`config.mk`:
```
export PLATFORM = ihp-sg13g2
export DESIGN_NAME = dmem_port_arbiter
export DESIGN_NICKNAME = d
export VERILOG_FILES = /design/src/rtl/dmem_pkg.sv /design/src/rtl/dmem_addr_xlate.sv /design/src/rtl/dmem_port_arbiter.sv
export SDC_FILE = /design/constraint.sdc
export NUM_CORES = 1
export LEC_CHECK = 0
export BUFFER_PORTS_ARGS = -buffer_cell sg13g2_buf_2
export CORE_MARGIN = 20
export CORE_UTILIZATION = 35
export CTS_CLUSTER_SIZE = 5
export DETAILED_ROUTE_END_ITERATION = 12
export PLACE_DENSITY = 0.83
export SYNTH_ARGS = -nofsm -noshare
export SYNTH_HDL_FRONTEND = slang
export SYNTH_SLANG_ARGS = --single-unit
```
`constraint.sdc`:
```
create_clock -name clk -period 1.69 [get_ports clk]
set_clock_uncertainty 0.2 [all_clocks]
set_input_delay 0.338 -clock clk [delete_from_list [all_inputs] [get_ports clk]]
set_output_delay 0.338 -clock clk [all_outputs]
set_load 0.02 [all_outputs]
```
`src/rtl/dmem_pkg.sv`:
```
// Shared definitions for the data-memory port arbiter.
//   AW_DEFAULT   : default memory word-address width (1024 words)
//   BASE_DEFAULT : CPU byte address that maps to data-memory word 0
//   WAIT_W       : width of the SDU anti-starvation counter (covers 1..15)
//   owner_t      : who owns the read data returned by the memory next cycle
package dmem_pkg;

    localparam int          AW_DEFAULT   = 10;
    localparam logic [31:0] BASE_DEFAULT = 32'h0000_2000;
    localparam int          WAIT_W       = 4;

    typedef enum logic [1:0] {
        OWN_NONE    = 2'd0,
        OWN_CPU     = 2'd1,
        OWN_CPU_ERR = 2'd2,
        OWN_SDU     = 2'd3
    } owner_t;

endpackage

```
`src/rtl/dmem_addr_xlate.sv`:
```
// CPU byte address -> data-memory word index, with range check.
//   cpu_addr : CPU byte address (bits [1:0] ignored)
//   word     : word index relative to BASE (low AW bits of the word offset)
//   in_range : address lies inside [BASE, BASE + 4*2**AW)
module dmem_addr_xlate
    import dmem_pkg::*;
#(
    parameter int          AW   = AW_DEFAULT,
    parameter logic [31:0] BASE = BASE_DEFAULT
) (
    input  logic [31:0]   cpu_addr,
    output logic [AW-1:0] word,
    output logic          in_range
);

    logic [31:0] off;
    logic        unused_byte_bits;

    assign off  = cpu_addr - BASE;
    assign word = off[AW+1:2];
    // Below BASE the subtraction wraps, so the explicit compare is required.
    assign in_range = (cpu_addr >= BASE) && (off[31:AW+2] == '0);
    assign unused_byte_bits = ^off[1:0];

endmodule

```
`src/rtl/dmem_port_arbiter.sv`:
```
// Shares a single-port data memory between the CPU load/store path and the
// SDU debug port. Fixed CPU priority, with an SDU anti-starvation counter.
//   clk, rstn                : clock, asynchronous active-low reset
//   cpu_req/we/addr/wdata    : CPU request (byte address), held until cpu_gnt
//   cpu_gnt                  : CPU request accepted this cycle (combinational)
//   cpu_rvalid/rdata/err     : CPU load return (or error) one cycle after grant
//   sdu_halt                 : debugger freeze; blocks all CPU grants
//   sdu_req/we/addr/wdata    : SDU request (word index), held until sdu_gnt
//   sdu_gnt                  : SDU request accepted this cycle (combinational)
//   sdu_rvalid/rdata         : SDU read return one cycle after grant
//   mem_a/d/we, mem_q        : memory macro port, 1-cycle read latency
module dmem_port_arbiter
    import dmem_pkg::*;
#(
    parameter int          AW         = AW_DEFAULT,
    parameter logic [31:0] BASE       = BASE_DEFAULT,
    parameter int          STARVE_MAX = 4
) (
    input  logic          clk,
    input  logic          rstn,
    input  logic          cpu_req,
    input  logic          cpu_we,
    input  logic [31:0]   cpu_addr,
    input  logic [31:0]   cpu_wdata,
    output logic          cpu_gnt,
    output logic          cpu_rvalid,
    output logic [31:0]   cpu_rdata,
    output logic          cpu_err,
    input  logic          sdu_halt,
    input  logic          sdu_req,
    input  logic          sdu_we,
    input  logic [AW-1:0] sdu_addr,
    input  logic [31:0]   sdu_wdata,
    output logic          sdu_gnt,
    output logic          sdu_rvalid,
    output logic [31:0]   sdu_rdata,
    output logic [AW-1:0] mem_a,
    output logic [31:0]   mem_d,
    output logic          mem_we,
    input  logic [31:0]   mem_q
);

    localparam logic [WAIT_W-1:0] STARVE_LIM = WAIT_W'(STARVE_MAX);

    logic [AW-1:0]     cpu_word;
    logic              cpu_in_range;
    logic              sdu_win;
    logic              cpu_win;
    logic [WAIT_W-1:0] wait_cnt;
    logic [AW-1:0]     last_a_p1;
    owner_t            owner_p0;
    owner_t            owner_p1;

    dmem_addr_xlate #(
        .AW   (AW),
        .BASE (BASE)
    ) u_xlate (
        .cpu_addr (cpu_addr),
        .word     (cpu_word),
        .in_range (cpu_in_range)
    );

    // Stage p0: arbitration and memory drive, all combinational.
    // Grants are masked while reset is asserted so nothing reaches the macro.
    always_comb begin
        sdu_win = rstn && sdu_req &&
                  ((wait_cnt == STARVE_LIM) || !cpu_req || sdu_halt);
        cpu_win = rstn && cpu_req && !sdu_halt && !sdu_win;
    end

    assign sdu_gnt = sdu_win;
    assign cpu_gnt = cpu_win;

    always_comb begin
        mem_a    = last_a_p1;
        mem_d    = '0;
        mem_we   = 1'b0;
        owner_p0 = OWN_NONE;
        if (sdu_win) begin
            mem_a  = sdu_addr;
            mem_d  = sdu_wdata;
            mem_we = sdu_we;
            if (!sdu_we) begin
                owner_p0 = OWN_SDU;
            end
        end else if (cpu_win) begin
            mem_a = cpu_word;
            mem_d = cpu_wdata;
            // Out-of-range accesses never write; they report an error instead.
            if (!cpu_in_range) begin
                owner_p0 = OWN_CPU_ERR;
            end else if (cpu_we) begin
                mem_we = 1'b1;
            end else begin
                owner_p0 = OWN_CPU;
            end
        end
    end

    // Stage p1: owner of next cycle's read data, starvation counter, held address.
    always_ff @(posedge clk or negedge rstn) begin
        if (!rstn) begin
            wait_cnt  <= '0;
            owner_p1  <= OWN_NONE;
            last_a_p1 <= '0;
        end else begin
            owner_p1  <= owner_p0;
            last_a_p1 <= mem_a;
            if (sdu_req && !sdu_win) begin
                if (wait_cnt != STARVE_LIM) begin
                    wait_cnt <= wait_cnt + 1'b1;
                end
            end else begin
                wait_cnt <= '0;
            end
        end
    end

    // Return mux: only the owner sees mem_q; everyone else reads zero.
    always_comb begin
        cpu_rvalid = (owner_p1 == OWN_CPU) || (owner_p1 == OWN_CPU_ERR);
        cpu_err    = (owner_p1 == OWN_CPU_ERR);
        cpu_rdata  = (owner_p1 == OWN_CPU) ? mem_q : '0;
        sdu_rvalid = (owner_p1 == OWN_SDU);
        sdu_rdata  = (owner_p1 == OWN_SDU) ? mem_q : '0;
    end

endmodule

```
==> reports/results.ini, run 1 <==
[status]
status = finished with violations
failed_checks = negative setup slack

[sta]
fmax_mhz = 546
fanout_violations = 0
maxSlewHeadroom_pct = 92.5
finalHoldViolCount = 0
setup_ws_ns = -0.142
worstMarginPinSlew_ns = 0.189
setup-violations-final = 42
maxSlewViolCount = 0
holdWs_ns = 0.103
finalCritPeriodShare_pct = 108
fin_crit_ns = 1.83
rsz0062_at_grt = true

[place]
port_buffers = 254
placed_area_um2 = 5670
hpwl_mm = 13.5
dp.cells = 545
gp_congestion = 0.684

[finish]
fin_area_um2 = 6230
drive_above_1_share_pct = 51.0
utilization_pct = 73.3
nNetsFinal = 714
n_antenna_cell = 0
fill_cells = 403
area_growth_syn_to_layout_pct = 102
final_common_cell = buf_2
final_cells = 567
mostFrequentLayoutCells = 253 x buf_2, 67 x and2_1, 44 x buf_1

[power_and_ir_drop]
power_switching_share_pct = 26.0
comb_power_share_pct = 42.6
ir_drop_mv = 2.20
internal_power_uw = 996
fin_total_pwr_mw = 1.35
power_density_nw_per_um2 = 216
p_leak_nw = 204
seqPwrFrac_pct = 43.2
p_sw_uw = 349
clkPwrFrac_pct = 14.2

[floorplanning]
taps = 0
initial_core_util_pct = 36.3
core_area_um2 = 8490
io_pins = 257
num_rows = 24
chipWidth_um = 134
die-area_um2 = 17900
die_h_um = 134

[global_route]
groute.usage.overall_pct = 11.4
overflow = 0
grt_pass1_wl_mm = 21.7
antenna_found_initial = 0
grt_start_max_net_pins = 9
grt_pass1_vias = 2804

[logic_synthesis]
synth_nets = 406
yosys_warnings = 1
seq_area_frac_synth_pct = 25.4
syn_area_um2 = 3090
synth_largest_area_cell = dfrbpq_1
synth_area_per_cell_um2 = 11.8
synth_top_area_share_pct = 25.4
synth_cells = 261
synth_area_leaders = dfrbpq_1 25%, and2_1 20%, mux2_1 12%, o21ai_1 11%, nand3_1 10%
synth.distinct_cells = 23
synth-seq-cells = 16

[critical_path]
cp-startpoint = wait_cnt[3]
regToRegStartpoint = wait_cnt[3]
crit_path_start_kind = register
path_max_fanout = 7
critPathArrivalTime_ns = 1.29
crit_path_end_kind = output port
crit_type = register to output port
rr_endpoint = last_a_p1[0]
rr_worst_depth = 8
worstPathRequired_ns = 1.15
r2r_setup_slack_ns = 0.21

[detailed_routing]
firstDrtPassIters = 4
first_iter_violations = 197
ant_nets = 0
route.detailed.drc = 0
wl_per_cell_um = 28.5
wl_mm = 16.2
vias = 2864
via_per_inst = 5.05

[clock_network]
clock_path_buffers = 2
clock_latency_ns = 0.18
ctsHtreeMaxLevel = 2
clock-sinks = 16
cts_root_buffer = buf_4
clk_pin_slew_ns = 0.04
cts_buffers = 5
hold_buffers = 0
cts_tree = built

[worst_hold_path]
hold_depth = 2
min-delay-start = cpu_we
hold_path_class = primary input to register
min_to = owner_p1[0]

[run]
cap_viol_max_count = 0

## state kept, by name, indices dropped and copies added (netlist names)
register   flops
owner_p1       2
last_a_p1     10
wait_cnt       4
## kinds of logic after synthesis
family | Yosys count | synth area share, %
AND/OR/NAND/NOR | 126 | 37.3
buffers and inverters | 59 | 13.1
AO/OA/AOI/OAI | 37 | 11.0
multiplexers | 20 | 11.8
flip-flops | 16 | 25.4
XOR/XNOR | 3 | 1.41
## synth_stat cells (all sizes together)
cell type,number
and2,68
inv,37
o21ai,36
nand3,34
buf,22
mux2,20
dfrbpq,16
nor2,5
nor2b,4
nor4,4
nand4,3
nand2,2
or2,2
xor2,2
a21o,1
and4,1
nand2b,1
nor3,1
or3,1
xnor2,1
## power groups by stage
stage | clock (mW) | combinational (mW) | sequential, mW
after CTS | 0.196 | 0.515 | 0.581
after global routing | 0.212 | 0.607 | 0.585
final | 0.191 | 0.573 | 0.581
after floorplan | 0 | 0.204 | 0.581
after global placement | 0 | 0.448 | 0.585
after detailed placement | 0 | 0.461 | 0.585
## stage by stage
step	TNS (ns)	setup slack, ns
after floorplan	0	0.0243
after global placement	-1.91	-0.0750
after detailed placement	-3.31	-0.126
after CTS	-1.74	-0.0708
after global routing	-7.44	-0.212
final	-4.37	-0.142
## critical path: stages (launching register included)
cell	delay [ns]
dfrbpq_1	0.17
nand2b_1	0.11
o21ai_1	0.17
nand3_1	0.13
buf_4	0.12
buf_16	0.09
buf_8	0.07
o21ai_1	0.11
buf_2	0.14
## routing by layer
layer / vias up / wire (um) / GRT usage, %
Metal4: 0 / 618 / 0
Metal2: 1290 / 7060 / 25.0
Metal1: 1467 / - / -
Metal5: - / 0 / 0
Metal3: 107 / 8510 / 21.0
## how the worst max path moves through the flow
stage | to | slack, ns | depth (start not counted)
3_5_place_dp | mem_d[25] | -0.13 | 8
3_3_place_gp | mem_a[0] | -0.07 | 7
5_1_grt | mem_d[12] | -0.21 | 8
2_1_floorplan | mem_we | 0.02 | 6
6_report | mem_d[14] | -0.14 | 8
4_1_cts | mem_d[14] | -0.07 | 8
## timing repair
item                                   in CTS  in global routing
endpoints found under the hold margin       0                  0
setup endpoints to repair                  43                 57
resized for setup                          23                 18
setup buffers                              13                  4
pin swaps                                   6                  9
## final cells by class
type / count / area [um^2] / area share (%)
timing repair buffer: 323 / 3260 / 52.3
sequential: 16 / 786 / 12.6
inverter: 37 / 207 / 3.32
clock buffer: 5 / 72.6 / 1.17
multi-input combinational: 186 / 1910 / 30.6
No activity file was read; power rests on OpenSTA's default activity.
==> inputs of run 2 (changes only) <==
--- a/config.mk
+++ b/config.mk
@@ -6,11 +6,13 @@
 export NUM_CORES = 1
 export LEC_CHECK = 0
 export BUFFER_PORTS_ARGS = -buffer_cell sg13g2_buf_2
+export CAP_MARGIN = 20
 export CORE_MARGIN = 20
 export CORE_UTILIZATION = 35
 export CTS_CLUSTER_SIZE = 5
 export DETAILED_ROUTE_END_ITERATION = 12
-export PLACE_DENSITY = 0.83
+export PLACE_DENSITY = 0.81
 export SYNTH_ARGS = -nofsm -noshare
 export SYNTH_HDL_FRONTEND = slang
+export SYNTH_HIERARCHICAL = 1
 export SYNTH_SLANG_ARGS = --single-unit
==> reports/results.ini, run 2 <==
[status]
status = finished with violations
failed_checks = negative setup slack

[detailed_routing]
wl_per_cell_um = 27.7  ; -3.1%
metal4_length_um = 241  ; -61%
dr_wl_metal3_mm = 7.47  ; -12%
wl_mm = 15.6  ; -3.5%
vias = 2781  ; -2.9%
firstDrtPassIters = 4  ; unchanged
first_iter_violations = 147  ; -25%
wl_metal2_mm = 7.91  ; +12%
via_per_inst = 4.92  ; -2.6%
route.detailed.drc = 0  ; unchanged
ant_nets = 0  ; unchanged

[critical_path]
crit_type = primary input to output port
r2r_setup_slack_ns = 0.26  ; +0.05 ns
critPathArrivalTime_ns = 1.25  ; -0.04 ns
path_buf_inv = 6  ; +2
critPathTopFamily = buffers and inverters
rr_endpoint = last_a_p1[4]
worst_path_largest_cell_delay_ns = 0.13  ; -0.04 ns
worstPathRequired_ns = 1.15  ; about the same
path_max_fanout = 5  ; -2
cpMostUsedCell = buf_8
rr_worst_depth = 9  ; +1
crit_path_end_kind = output port
path_cells = buf_8, nand2b_1, buf_2, nor2_2, buf_8, buf_8, buf_8, nand3_1, o21ai_1, buf_2
critPathSlowestCell = buf_2
regToRegStartpoint = wait_cnt[2]
crit_path_start_kind = primary input

[logic_synthesis]
ys_top_cells_by_count = 67 x and2_1, 37 x inv_1, 35 x o21ai_1, 34 x nand3_1, 20 x mux2_1
synth-seq-cells = 16  ; unchanged
synth.most_common_cell = and2_1
synth_cells = 270  ; +3.4%
synth_area_leaders = dfrbpq_1 24%, and2_1 18%, mux2_1 11%, o21ai_1 9.6%, nand3_1 9.3%
synth_largest_area_cell = dfrbpq_1
synth_nets = 415  ; +2.2%
syn_area_um2 = 3300  ; +7.0%
yosys_warnings = 4  ; +3
synth_top_area_share_pct = 23.7  ; -1.7 points
seq_area_frac_synth_pct = 23.7  ; -1.7 points
synth.distinct_cells = 28  ; +22%
yosys_most_used_dff = dfrbpq_1
synth_area_per_cell_um2 = 12.2  ; +3.4%

[floorplanning]
chipWidth_um = 137  ; +2.4%
die_h_um = 137  ; +2.4%
core_area_um2 = 8800  ; +3.6%
num_rows = 24  ; unchanged
initial_core_util_pct = 37.5  ; +1.2 points
io_pins = 257  ; unchanged
die-area_um2 = 18800  ; +4.9%
taps = 0  ; unchanged

[sta]
maxSlewHeadroom_pct = 90.7  ; -1.8 points
maxSlewViolCount = 0  ; unchanged
fin_crit_ns = 1.79  ; -0.0429 ns
setup-violations-final = 43  ; +2.4%
fanout_violations = 0  ; unchanged
fmax_mhz = 559  ; +2.4%
finalCritPeriodShare_pct = 106  ; -2.5 points
finalHoldViolCount = 0  ; unchanged
worstMarginPinSlew_ns = 0.233  ; +0.0442 ns
holdWs_ns = 0.107  ; +0.00405 ns
rsz0062_at_grt = true
setup_ws_ns = -0.0989  ; +0.0429 ns

[finish]
final_cells = 565  ; -0.35%
area_growth_syn_to_layout_pct = 94.4
mostFrequentLayoutCells = 247 x buf_2, 67 x and2_1, 40 x buf_1
fill_cells = 434  ; +7.7%
largest_register_ffs = 10  ; unchanged
drive_above_1_share_pct = 52.9  ; +2.0 points
final_common_cell = buf_2
largestRegisters = last_a_p1 (10), wait_cnt (4), owner_p1 (2)
regMostFlops = last_a_p1
n_antenna_cell = 0  ; unchanged
nNetsFinal = 712  ; -0.28%

[clock_network]
clock_path_buffers = 2  ; unchanged
hold_buffers = 0  ; unchanged
cts_tree = built
cts_root_buffer = buf_4
clk_pin_slew_ns = 0.04  ; about the same
clock_latency_ns = 0.18  ; about the same
cts_buffers = 5  ; unchanged
ctsHtreeMaxLevel = 2  ; unchanged
clock-sinks = 16  ; unchanged

[power_and_ir_drop]
p_leak_nw = 215  ; +5.7%
power_density_nw_per_um2 = 216  ; -0.22%
ir_drop_mv = 3.50  ; +59%

[global_route]
antenna_found_initial = 0  ; unchanged
grt_pass1_vias = 2838  ; +1.2%
groute.usage.overall_pct = 10.6  ; -0.86 points
overflow = 0  ; unchanged
grt_start_max_net_pins = 9  ; unchanged
grt_pass1_wl_mm = 21.8  ; +0.70%

[worst_hold_path]
hold_path_class = register to register
hold_depth = 1  ; -1
min-delay-start = wait_cnt[0]
min_to = wait_cnt[0]

[place]
port_buffers = 254  ; unchanged
gp_congestion = 0.698  ; +2.0%
hpwl_mm = 13.5  ; +0.17%
dp.cells = 544  ; -0.18%

[run]
cap_viol_max_count = 0  ; unchanged

## run 2: worst reg2reg max path, delay by kind of cell, from the launching register on
| family | cells | stage delay (ns) |
|---|---|---|
| flip-flops | 1 | 0.19 |
| multiplexers | 1 | 0.15 |
| AO/OA/AOI/OAI | 1 | 0.08 |
| buffers and inverters | 5 | 0.40 |
| AND/OR/NAND/NOR | 2 | 0.28 |
## run 2: layer usage
metal   GRT usage [%]  part of all wire (%)  vias to the layer above
Metal3           18.1                    48                       44
Metal5              0                     0                        -
Metal4          0.245                   1.5                        0
Metal2           24.6                    51                     1266
Metal1              -                     -                     1471
## run 2: per-stage QoR
step	util (%)	total power, mW	area (um^2)	TNS (ns)	setup slack [ns]
after floorplan	-	0.815	3300	0	0.123
after global placement	64.7	1.05	5690	-1.19	-0.0541
after detailed placement	64.7	1.07	5690	-2.37	-0.103
after CTS	69.9	1.35	6150	-1.72	-0.0671
after global routing	73.0	1.44	6420	-5.30	-0.142
final	73.0	1.38	6420	-2.89	-0.0989
## run 2: how the worst max path moves through the flow
stage | slack [ns] | from | endpoint | cells after the start
2_1_floorplan | 0.12 | sdu_halt | mem_a[8] | 6
3_5_place_dp | -0.10 | sdu_halt | mem_d[7] | 9
6_report | -0.1 | sdu_halt | mem_d[6] | 10
3_3_place_gp | -0.05 | sdu_halt | mem_a[7] | 7
5_1_grt | -0.14 | sdu_halt | mem_d[6] | 10
4_1_cts | -0.07 | sdu_halt | mem_a[1] | 9
## run 2: timing repair
item	in CTS	in global routing
resized for setup	26	27
gates cloned	0	0
endpoints found under the setup margin	44	45
setup buffers	11	5
pin swaps	5	35
## run 2: kinds of logic after synthesis
| group | Yosys count | share of synthesized area [%] |
|---|---|---|
| muxes | 20 | 11.0 |
| and+or+nand+nor | 125 | 35.5 |
| AOI/OAI and AO/OA | 36 | 9.89 |
| buffers and inverters | 69 | 18.1 |
| DFF | 16 | 23.7 |
| xor gates and xnor gates | 4 | 1.76 |
## run 2: report_power, final
group | internal (mW) | switching [mW]
clock network | 0.108 | 0.0795
logic | 0.351 | 0.258
registers | 0.574 | 0.0131
total | 1.03 | 0.351
## run 2: cell type report
| type | instances | area, um^2 | area share (%) |
|---|---|---|---|
| Inverter | 37 | 203 | 3.17 |
| Multi-Input combinational cell | 185 | 1940 | 30.2 |
| Timing Repair Buffer | 322 | 3420 | 53.2 |
| Clock buffer | 5 | 72.6 | 1.13 |
| Sequential cell | 16 | 789 | 12.3 |
